<file path="config.mk">
export PLATFORM = asap7
export DESIGN_NAME = fir_sample_feeder
export DESIGN_NICKNAME = d
export VERILOG_FILES = /design/src/rtl/fir_sample_feeder.sv
export SDC_FILE = /design/constraint.sdc
export NUM_CORES = 1
export LEC_CHECK = 0
export BUFFER_PORTS_ARGS = -buffer_cell BUFx3_ASAP7_75t_R
export CAP_MARGIN = 30
export CORE_UTILIZATION = 46
export CORNER = TC
export CTS_CLUSTER_DIAMETER = 50
export DETAILED_ROUTE_END_ITERATION = 10
export PLACE_DENSITY = 0.81
export SLEW_MARGIN = 30
export SYNTH_ARGS = -nofsm -noshare
export SYNTH_HDL_FRONTEND = slang
export SYNTH_SLANG_ARGS = --single-unit
</file>
<file path="constraint.sdc">
# times in ps, capacitances in fF
create_clock -name clk -period 300 [get_ports clk]
set_input_delay 15 -clock clk [delete_from_list [all_inputs] [get_ports clk]]
set_output_delay 15 -clock clk [all_outputs]
set_load 1 [all_outputs]
</file>
<file path="src/rtl/fir_sample_feeder.sv">
// Input stage for the 3-tap FIR: buffers samples in a FIFO and issues one at a time, waiting for done.
// Define FEEDER_TIMEOUT_EN to abandon a sample after TIMEOUT cycles in WAIT.
module fir_sample_feeder #(
    parameter int DEPTH   = 4,
    parameter int TIMEOUT = 64
) (
    input  logic                   clk,
    input  logic                   rst,
    input  logic [7:0]             in_data,
    input  logic                   in_valid,
    output logic                   in_ready,
    output logic [7:0]             datain,
    output logic                   datavalid,
    input  logic                   done,
    output logic                   busy,
    output logic [$clog2(DEPTH):0] level,
    output logic                   timeout_err
);
    localparam int AW = $clog2(DEPTH);
    localparam int LW = AW + 1;

    if (DEPTH < 2 || (DEPTH & (DEPTH - 1)) != 0 || TIMEOUT < 2) begin : g_param_check
        $error("fir_sample_feeder: DEPTH must be a power of two >= 2 and TIMEOUT >= 2");
    end

    typedef enum logic {S_IDLE, S_WAIT} state_t;

    state_t        state_q, state_d;
    logic [7:0]    mem_q [DEPTH];
    logic [7:0]    mem_d [DEPTH];
    logic [AW-1:0] wr_ptr_q, wr_ptr_d;
    logic [AW-1:0] rd_ptr_q, rd_ptr_d;
    logic [LW-1:0] level_q, level_d;
    logic [7:0]    datain_q, datain_d;
    logic          datavalid_q, datavalid_d;
    logic          timeout_err_q, timeout_err_d;
    logic          push;
    logic          issue;
    logic          expire;

`ifdef FEEDER_TIMEOUT_EN
    localparam int CW = $clog2(TIMEOUT);

    logic [CW-1:0] tmo_cnt_q, tmo_cnt_d;

    // Counter idles at zero outside WAIT, so it is already cleared on entry.
    always_comb begin
        tmo_cnt_d = (state_q == S_WAIT) ? tmo_cnt_q + CW'(1) : '0;
        expire    = (state_q == S_WAIT) && !done && (tmo_cnt_q == CW'(TIMEOUT - 1));
    end

    always_ff @(posedge clk) begin
        if (rst) begin
            tmo_cnt_q <= '0;
        end else begin
            tmo_cnt_q <= tmo_cnt_d;
        end
    end
`else
    assign expire = 1'b0;
`endif

    always_ff @(posedge clk) begin
        if (rst) begin
            state_q       <= S_IDLE;
            wr_ptr_q      <= '0;
            rd_ptr_q      <= '0;
            level_q       <= '0;
            datain_q      <= '0;
            datavalid_q   <= 1'b0;
            timeout_err_q <= 1'b0;
        end else begin
            state_q       <= state_d;
            wr_ptr_q      <= wr_ptr_d;
            rd_ptr_q      <= rd_ptr_d;
            level_q       <= level_d;
            datain_q      <= datain_d;
            datavalid_q   <= datavalid_d;
            timeout_err_q <= timeout_err_d;
        end
    end

    // FIFO storage carries data only and needs no reset.
    always_ff @(posedge clk) begin
        mem_q <= mem_d;
    end

    always_comb begin
        state_d = state_q;
        case (state_q)
            S_IDLE:  if (level_q != '0) state_d = S_WAIT;
            S_WAIT:  if (done || expire) state_d = S_IDLE;
            default: state_d = S_IDLE;
        endcase
    end

    always_comb begin
        in_ready      = (level_q != LW'(DEPTH));
        push          = in_valid && in_ready;
        issue         = (state_q == S_IDLE) && (level_q != '0);
        mem_d         = mem_q;
        if (push) mem_d[wr_ptr_q] = in_data;
        wr_ptr_d      = push  ? wr_ptr_q + AW'(1) : wr_ptr_q;
        rd_ptr_d      = issue ? rd_ptr_q + AW'(1) : rd_ptr_q;
        level_d       = level_q + LW'(push) - LW'(issue);
        datain_d      = issue ? mem_q[rd_ptr_q] : datain_q;
        datavalid_d   = issue;
        timeout_err_d = expire;
    end

    assign datain      = datain_q;
    assign datavalid   = datavalid_q;
    assign busy        = (state_q == S_WAIT);
    assign level       = level_q;
    assign timeout_err = timeout_err_q;

endmodule
</file>
======== Yosys cells after proc, flatten, opt, wreduce, memory -nomap -nowiden ========
Cells that the tools add are included.
word-level totals
  bits of input ports ..................... 12
  register bits ........................... 49
  output and inout port bits .............. 15
cells by class
  $lt $le $gt $ge ......................... 3
  reductions and logical operators ........ 4
  add/sub/neg operators ................... 4
  bitwise gates (word level) .............. 3
  mux-type cells .......................... 9
  equal/unequal tests ..................... 1
operators with widths
  kind                   count
  $bwmux W32             1
  $mux W8                3
  $bmux W8 S2            1
  $demux W8 S2           1
  $ge A3 B3 Y1 const B   2
  $not A2 Y3             2
  $add A2 B1 Y2 const B  2
  $add A3 B1 Y3          1
  $logic_and A1 B1 Y1    3
  $lt A3 B1 Y1 const B   1
  $ne A3 B3 Y1 const B   1
  $reduce_bool A3 Y1     1
  $sub A3 B1 Y3          1
  $mux W1                2
  $pmux W1 S2            1
  $not A1 Y1             1

======== Longest topological paths before layout ========
Gate-level depths: netlist (run 1).
  depth in word-level cells ............... 6
  depth in mapped cells ................... 8
  mapped depth without buffers ............ 7

======== Worst setup path before layout (run 1) ========
OpenSTA, ideal clock, no wires.
  path type ............................... reg2reg
  start ................................... register level_q[1] (netlist: level[1])
  end ..................................... register level_q[2] (netlist: level[2])
  path buffers ............................ 1
  data required time ...................... 279.3 ps
  arrival ................................. 283.6 ps
  setup time .............................. 20.7 ps
  path slack .............................. -4.3 ps
  stages on the path, launching flop included .. 9
  cells stage by stage .................... DFFHQNx1 -> NAND2x2 -> OAI21x1 -> BUFx2 -> OR2x2 -> FAx1 -> XNOR2x2 -> XNOR2x2 -> NOR2x1
on the way
  longest elaborated chain between the ends .. 4
ends and longest elaborated chain
  what                      line  RTL
  start: declaration        33    logic [LW-1:0] level_q, level_d;
  start signal: assignment  76    level_q <= level_d;
  $ne A3 B3 Y1              98    in_ready = (level_q != LW'(DEPTH));
  $logic_and A1 B1 Y1       99    push = in_valid && in_ready;
  $add A3 B1 Y3             105   level_d = level_q + LW'(push) - LW'(issue);
  $sub A3 B1 Y3 *           105
Every way passes the cells marked *; elsewhere a longest branch is shown, timed or not.
A chain may end at the register's enable or synchronous reset.

======== Worst setup path in the final report (run 1) ========
  start ................................... register level_q[0] (netlist: level[0])
  end ..................................... register level_q[2] (netlist: level[2])
Same word-level chain as after synthesis.

==> flow_summary_export.csv, run 1 <==
group,metric,value,unit
finish,final_core_util,0.554,
sta,skew,5.04,ps
power_and_ir_drop,leakagePower,32.6,nW
critical_path,path_max_fanout,8,
global_routing,grt_first_pass_wirelength,900,um
finish,final_nets,325,
floorplanning,start_util,0.474,
floorplanning,die_area,111,um^2
critical_path,crit_type,"flop to flop",
clock_tree,clk_latency,57,ps
synthesis,synth_cells,262,
synthesis,yosysSeqAreaShare,0.425,
power_and_ir_drop,p_per_area,25100,nW/um^2
detailed_routing,via_per_inst,6.03,
detailed_routing,wirelength,558,um
floorplanning,rows,31,
critical_path,cp.arrival,313,ps
sta,slew_violations,0,
sta,hold_viol_final,0,
place,gp_congestion,0.546,
critical_path,worst_path_most_repeated_cell,"XNOR2x2",
finish,drive_gt1_frac,0.391,
sta,max_slew.worst_pin.slew,79.8,ps
synthesis,syn_nets,275,
min_path,hold_class,"primary input to flop",
finish,insertedDiodeCount,0,
clock_tree,cts_buffers,5,
global_routing,grt_max_degree,20,
global_routing,grtUsageTotal,0.0629,
clock_tree,postCtsSetupBuffers,0,
critical_path,cp_slowest_cell,"DFFHQNx1",
global_routing,grt_pass1_vias,2057,
min_path,min_from,"rst",
clock_tree,htree_levels,2,
synthesis,avgSynthCellArea,0.128,um^2
clock_tree,cts_hold_buf,21,
min_path,holdPathStages,3,
detailed_routing,vias,2256,
critical_path,cp-start-kind,"flop",
clock_tree,cts_root_buf,"BUFx2",
sta,finalCriticalPeriod,267,ps
critical_path,cp_cell_sequence,"NAND2x2 > OA21x2 > OR2x2 > FAx1 > XNOR2x2 > XNOR2x2 > NOR2x1",
clock_tree,clkTransAtPathRegs,43,ps
floorplanning,die_w,10.6,um
clock_tree,cts_tree,"built",
critical_path,end_kind,"flop",
detailed_routing,drt_iter0_drc,56,
synthesis,synth_seq_cells,49,
critical_path,worst_ep_required_time,347,ps
status,status,"finished clean",
synthesis,yosys_warnings,1,
sta,slew_headroom,0.751,
clock_tree,cts_buffer_depth,2,
clock_tree,cts.sinks,49,
floorplanning,core,71.0,um^2
min_path,hold_end,"rd_ptr_q[0]",
flow_run,cap_violations,0,
critical_path,path_buf_inv,0,
floorplanning,io_pins,27,
power_and_ir_drop,peakVddDrop,4.93,mV
finish,area_growth,16.8,%
critical_path,worst_r2r_endpoint,"level[2]",
synthesis,synth_cell_types,26,
detailed_routing,firstDrtPassIters,2,
place,io_buffers,25,
critical_path,max_stage_delay,74,ps
sta,rsz0062_at_grt,"false",
synthesis,synth_area,33.7,um^2
place,dp_hpwl,381,um
critical_path,r2r.worst_path.cells,7,
critical_path,r2r_slack,33,ps
global_routing,overflow,0,
floorplanning,chipHeight,10.6,um
clock_tree,cts_resized,0,
detailed_routing,antenna_left,0,
sta,setup_violations,0,
detailed_routing,drc_errors,0,
critical_path,crit_family,"flip-flops",
sta,fin_crit_sh,0.889,
sta,max_freq,3750,MHz
detailed_routing,wire_per_inst,1.49,um
sta,fin_tns_setup,0,ps
critical_path,rr_startpoint,"level[0]",
==> worst max path at each step <==
stage	end	from	slack (ps)	depth (start not counted)
after floorplan	level[2]	level[1]	0.2	8
after CTS	level[2]	level[0]	33	7
after global routing	level[2]	level[0]	26	7
after global placement	level[2]	level[0]	37	7
after detailed placement	level[2]	level[0]	34	7
final	level[2]	level[0]	33	7
==> through the flow <==
stage	cell area, um^2	instances	setup slack [ps]	total power [mW]	hold WS [ps]
after global routing	39.3	374	26.0	1.02	0.645
after global placement	36.4	340	36.7	0.866	41.8
after floorplan	33.7	262	0.195	0.814	23.2
after detailed placement	36.4	340	33.8	0.871	42.2
after CTS	38.9	368	32.9	0.985	0.212
final	39.3	374	33.3	0.985	1.94
==> per-layer routing <==
layer  global-route usage  wire length, um
M2                  0.150              230
M3                  0.116              259
M4                 0.0204               52
M5                 0.0209               16
M6                      0                0
M7                      0                0
==> state kept, by name (all words and copies together), names as in the netlist <==
register / count
busy: 1
datain: 8
datavalid: 1
level: 3
mem_q: 32
rd_ptr_q: 2
wr_ptr_q: 2
==> placed cells by master (no fill, tap or decap), types with 3 or more instances in the layout <==
master	instances
AO21x2	8
BUFx3	32
NAND2x2	3
AOI21x1	13
DFFHQNx1	48
XNOR2x2	5
AND3x1	18
OR2x2	3
NOR2x1	24
INVx1	36
OA21x2	14
BUFx2	32
AND2x2	6
AO21x1	34
NAND2x1	12
OA211x2	13
==> power breakdown <==
| part | total, mW | switching [mW] | internal [mW] | leakage, nW |
|---|---|---|---|---|
| Clock | 0.117 | 0.0611 | 0.0561 | 1.19 |
| Sequential | 0.420 | 0.0634 | 0.356 | 11.2 |
| Combinational | 0.448 | 0.199 | 0.249 | 20.2 |
==> cells by family after synthesis <==
logic type	count (synthesis)	share of synthesized area
AOI/OAI and AO/OA	84	0.254
and+or+nand+nor	67	0.179
buffers and inverters	54	0.106
DFF	49	0.425
xor gates and xnor gates	6	0.0286
adders and majority gates	1	0.00607
other	1	0.00130
==> final cells by class <==
cell class | count | area (um^2)
Fill cell | 380 | 31.7
Tap cell | 62 | 1.81
Clock buffer | 7 | 0.919
Inverter | 38 | 1.72
Tie cell | 1 | 0.0437
Timing Repair Buffer | 59 | 4.77
Sequential cell | 49 | 14.3
Multi-Input combinational cell | 158 | 15.7
==> cells in the mapped netlist, drive strengths merged <==
master  number  area, um^2
AND2         6       0.525
AND3        18        1.57
AO21        42        3.79
AOI21       13        1.52
AOI211       1       0.175
BUF         16        1.85
DFFHQN      49        14.3
FA           1       0.204
INV         38        1.72
NAND2       15        1.49
NOR2        24        2.10
OA21        14        1.43
OA211       13        1.52
OAI21        1       0.117
OR2          3       0.262
OR3          1      0.0875
TIELO        1      0.0437
XNOR2        5       0.802
XOR2         1       0.160
==> worst min-delay path, cell delays in order <==
cell	delay (ps)
BUFx2	13
BUFx3	32
NOR2x1	19
Note: power is estimated with default switching activity, not from simulation.
==> inputs of run 2 (changes only) <==
==> constraint.sdc (replaced) <==
# times in ps, capacitances in fF
create_clock -name clk -period 300 [get_ports clk]
set_input_delay 15 -clock clk [delete_from_list [all_inputs] [get_ports clk]]
set_output_delay 15 -clock clk [all_outputs]
set_load 5 [all_outputs]
==> flow_summary_export.csv, run 2 (synthesized netlist as in run 1, its figures left out) <==
group,metric,value,unit
place,post_dp_cell_area,36.4,um^2
detailed_routing,vias,2160,
clock_tree,htree_levels,2,
power_and_ir_drop,p_per_area,25400,nW/um^2
finish,design_area,38.6,um^2
detailed_routing,wirelength,543,um
sta,fin_crit_sh,0.905,
finish,drive_gt1_frac,0.381,
finish,area_growth,14.7,%
place,io_buffers,25,
clock_tree,postCtsSetupBuffers,0,
detailed_routing,wire_per_inst,1.47,um
global_routing,grtUsageTotal,0.0634,
finish,final_nets,320,
critical_path,cp.arrival,318,ps
clock_tree,clkTransAtPathRegs,41,ps
critical_path,crit_family,"flip-flops",
power_and_ir_drop,peakVddDrop,4.98,mV
critical_path,cp_cell_sequence,"NAND2x2 > OA21x2 > OR2x2 > FAx1 > XNOR2x2 > XNOR2x2 > NOR2x1",
sta,slew_headroom,0.749,
critical_path,worst_ep_required_time,347,ps
detailed_routing,drc_errors,0,
sta,rsz0062_at_grt,"false",
finish,regMostFlops,"mem_q",
clock_tree,cts_root_buf,"BUFx2",
critical_path,path_buf_inv,0,
floorplanning,core,71.0,um^2
global_routing,overflow,0,
clock_tree,cts.sinks,49,
critical_path,crit_type,"flop to flop",
power_and_ir_drop,leakagePower,31.6,nW
floorplanning,start_util,0.474,
sta,slew_violations,0,
finish,fin_cells,369,
flow_run,cap_violations,0,
critical_path,r2r_slack,29,ps
finish,largest_register_ffs,32,
global_routing,grt_first_pass_wirelength,901,um
sta,fin_tns_setup,0,ps
detailed_routing,drt_iter0_drc,53,
place,dp_hpwl,379,um
global_routing,grt_pass1_vias,2029,
place,gp_congestion,0.558,
critical_path,end_kind,"flop",
finish,fillerInstances,395,
clock_tree,clk_latency,56,ps
detailed_routing,via_per_inst,5.85,
sta,finalCriticalPeriod,271,ps
finish,final_common_cell,"DFFHQNx1",
critical_path,cp_slowest_cell,"DFFHQNx1",
finish,most-common-layout-cells,"DFFHQNx1, INVx1, AO21x1",
critical_path,worst_path_most_repeated_cell,"XNOR2x2",
floorplanning,rows,31,
status,status,"finished clean",
clock_tree,cts_buffers,5,
detailed_routing,firstDrtPassIters,2,
sta,setup_violations,0,
floorplanning,die_area,111,um^2
clock_tree,cts_tree,"built",
sta,hold_viol_final,0,
min_path,hold_class,"primary input to flop",
critical_path,max_stage_delay,75,ps
floorplanning,io_pins,27,
critical_path,cp-start-kind,"flop",
global_routing,grt_max_degree,20,
sta,max_slew.worst_pin.slew,80.4,ps
finish,insertedDiodeCount,0,
place,dp.cells,340,
detailed_routing,antenna_left,0,
floorplanning,die_w,10.6,um
sta,skew,6.04,ps
clock_tree,cts_buffer_depth,2,
sta,max_freq,3680,MHz
floorplanning,chipHeight,10.6,um
critical_path,path_max_fanout,8,
run 2: where the power goes:
| part | total, mW | switching [mW] | internal [mW] |
|---|---|---|---|
| logic | 0.478 | 0.229 | 0.249 |
| clock network | 0.0828 | 0.0564 | 0.0264 |
| registers | 0.421 | 0.0641 | 0.356 |
| total | 0.981 | 0.349 | 0.632 |
run 2: worst paths after layout:
path / from / end / depth (start not counted)
setup / recovery: level[0] / level[2] / 7
hold / removal: in_data[4] / mem_q[12] / 4
setup reg to reg: level[0] / level[2] / 7
hold reg to reg: mem_q[8] / mem_q[8] / 2
run 2: area by class of cell:
cell class	instances	area, um^2	area share
Clock buffer	7	0.554	0.0144
Timing Repair Buffer	54	4.40	0.114
Tie cell	1	0.0437	0.00113
Tap cell	62	1.81	0.0468
Sequential cell	49	14.3	0.371
Inverter	38	1.74	0.0450
Multi-Input combinational cell	158	15.7	0.408
run 2: worst min-delay path, stage by stage:
cell and delay (ps):
BUFx2 15, BUFx3 17, AND3x1 15, AO21x1 17
run 2: what timing repair did:
action / 4_1_cts / 5_1_grt
hold buffers: 20 / 2
hold endpoints to repair: 47 / 2
gates resized for setup: 0 / 0
run 2: layer usage:
| layer | global-route usage | up-vias | wire length [um] |
|---|---|---|---|
| M7 | 0 | - | 0 |
| M6 | 0 | 0 | 0 |
| M5 | 0.0289 | 0 | 18 |
| M4 | 0.0172 | 18 | 52 |
| M3 | 0.120 | 99 | 250 |
| M2 | 0.144 | 1110 | 220 |
| M1 | - | 933 | - |
run 2: per-stage QoR:
| stage | utilization | power (mW) | hold WS, ps | setup slack, ps |
|---|---|---|---|---|
| 6_report | 0.544 | 0.981 | 3.93 | 28.5 |
| 5_1_grt | 0.544 | 1.02 | 1.37 | 24.1 |
| 4_1_cts | 0.542 | 0.984 | 1.09 | 30.2 |
| 3_5_place_dp | 0.513 | 0.903 | 42.2 | 31.1 |
| 3_3_place_gp | 0.513 | 0.898 | 42.2 | 36.7 |
| 2_1_floorplan | - | 0.845 | 23.2 | 0.171 |
==> inputs of run 3 (changes only) <==
CTS_BUF_LIST = BUFx8_ASAP7_75t_R   (was not set)
PLACE_DENSITY = 0.79   (was 0.81)
clock period = 350 ps   (was 300 ps; I/O delays follow)
==> flow_summary_export.csv, run 3 (synthesized netlist as in run 1, its figures left out) <==
group,metric,value,unit
status,status,"finished clean",
critical_path,worst_path_most_repeated_cell,"XNOR2x2",
place,io_buffers,25,
critical_path,worst_ep_required_time,387,ps
finish,most-common-layout-cells,"DFFHQNx1, INVx1, AO21x1",
sta,max_freq,3500,MHz
detailed_routing,wire_per_inst,1.44,um
detailed_routing,drc_errors,0,
finish,largest_register_ffs,32,
global_routing,grt_first_pass_wirelength,848,um
global_routing,grt_max_degree,20,
critical_path,cp.arrival,323,ps
clock_tree,clkTransAtPathRegs,17,ps
global_routing,grtUsageTotal,0.0596,
detailed_routing,wirelength,510,um
clock_tree,cts_resized,0,
sta,finalCriticalPeriod,286,ps
critical_path,r2r_slack,64,ps
clock_tree,clk_latency,49,ps
floorplanning,die_w,10.6,um
sta,skew,2.31,ps
clock_tree,cts_buffers,5,
finish,drive_gt1_frac,0.340,
critical_path,worst_r2r_endpoint,"level[2]",
sta,fin_tns_setup,0,ps
clock_tree,cts_buffer_depth,2,
finish,regMostFlops,"mem_q",
critical_path,rr_startpoint,"level[1]",
min_path,hold_class,"primary input to flop",
sta,worst_hold_slack,1.32,ps
sta,slew_headroom,0.610,
detailed_routing,firstDrtPassIters,2,
floorplanning,core,71.0,um^2
critical_path,max_stage_delay,82,ps
finish,area_growth,12.5,%
sta,max_slew.worst_pin.slew,125,ps
floorplanning,chipHeight,10.6,um
detailed_routing,vias,2080,
critical_path,r2r.worst_path.cells,7,
critical_path,crit_family,"flip-flops",
sta,fin_crit_sh,0.816,
critical_path,path_max_fanout,8,
floorplanning,rows,31,
power_and_ir_drop,peakVddDrop,4.51,mV
sta,setup_ws,64.4,ps
power_and_ir_drop,leakagePower,31.0,nW
critical_path,crit_type,"flop to flop",
finish,final_common_cell,"DFFHQNx1",
detailed_routing,drt_iter0_drc,30,
flow_run,cap_violations,0,
floorplanning,start_util,0.474,
sta,rsz0062_at_grt,"false",
critical_path,path_buf_inv,0,
global_routing,overflow,0,
critical_path,cp-startpoint,"level[1]",
finish,insertedDiodeCount,0,
sta,setup_violations,0,
min_path,holdPathStages,2,
critical_path,end_kind,"flop",
finish,design_area,37.9,um^2
place,post_dp_cell_area,36.1,um^2
sta,slew_violations,0,
power_and_ir_drop,fin_total_pwr,0.869,mW
finish,fillerInstances,380,
place,gp_congestion,0.545,
place,pre_cts_ws,60.1,ps
critical_path,cp.depth,7,
critical_path,cp_slowest_cell,"DFFHQNx1",
clock_tree,htree_levels,2,
detailed_routing,via_per_inst,5.89,
global_routing,grt_pass1_vias,1897,
finish,final_nets,303,
clock_tree,cts_root_buf,"BUFx8",
floorplanning,die_area,111,um^2
floorplanning,io_pins,27,
clock_tree,cts_tree,"built",
power_and_ir_drop,p_per_area,23000,nW/um^2
detailed_routing,antenna_left,0,
critical_path,cp_cell_sequence,"NAND2x2 > OA21x2 > OR2x2 > FAx1 > XNOR2x2 > XNOR2x2 > NOR2x1",
critical_path,cp-start-kind,"flop",
clock_tree,cts.sinks,49,
critical_path,worstSetupEndpoint,"level[2]",
place,dp_hpwl,361,um
sta,hold_viol_final,0,
==> run 3: cell count changes in the layout (fill, tap and decap cells not counted) <==
cell / before / now
DFFHQNx1: 48 / 49
INVx2: 0 / 1
BUFx3: 32 / 27
BUFx6f: 0 / 1
BUFx2: 28 / 9
INVx5: 0 / 1
INVx1: 36 / 37
BUFx8: 0 / 5
BUFx4f: 1 / 0
DFFHQNx2: 1 / 0
==> run 3: metal layers <==
| layer | vias up | track usage | routed length, um |
|---|---|---|---|
| M7 | - | 0 | 0 |
| M5 | 0 | 0.0236 | 17 |
| M2 | 1071 | 0.140 | 208 |
| M6 | 0 | 0 | 0 |
| M3 | 95 | 0.109 | 234 |
| M1 | 900 | - | - |
| M4 | 14 | 0.0190 | 49 |
==> run 3: repair_timing <==
item,4_1_cts,5_1_grt
endpoints found under the hold margin,17,0
endpoints found under the setup margin,0,0
hold buffers,9,0
setup buffers,0,0
==> run 3: how the worst min path moves through the flow <==
stage	startpoint	endpoint	slack (ps)
6_report	rst	wr_ptr_q[1]	1
5_1_grt	rst	wr_ptr_q[1]	1
4_1_cts	rst	wr_ptr_q[1]	1
3_5_place_dp	in_data[5]	mem_q[29]	45
3_3_place_gp	in_data[4]	mem_q[28]	45
2_1_floorplan	in_data[5]	mem_q[29]	26
==> run 3: worst register-to-register path, stage delays in order (launching register included) <==
cell and delay, ps:
DFFHQNx1 82, NAND2x2 28, OA21x2 33, OR2x2 27, FAx1 26, XNOR2x2 42, XNOR2x2 27, NOR2x1 10
==> run 3: per-stage QoR <==
stage | instances | util
6_report | 353 | 0.534
5_1_grt | 353 | 0.534
4_1_cts | 353 | 0.534
3_5_place_dp | 336 | 0.509
3_3_place_gp | 336 | 0.509
2_1_floorplan | 262 | -
==> run 3: cell type report <==
class | instances | area, um^2 | area share
tap | 62 | 1.81 | 0.0477
clock buffer | 5 | 0.875 | 0.0231
timing repair buffer | 37 | 3.16 | 0.0836
clock inverter | 3 | 0.219 | 0.00578
sequential | 49 | 14.3 | 0.377
tie | 1 | 0.0437 | 0.00116
multi-input combinational | 158 | 15.7 | 0.416
inverter | 38 | 1.72 | 0.0454
==> run 3: power breakdown <==
part	leakage, nW	internal [mW]	switching, mW
Clock	1.42	0.0524	0.0549
Combinational	18.4	0.208	0.183
Sequential	11.2	0.307	0.0632
Total	31.0	0.568	0.301
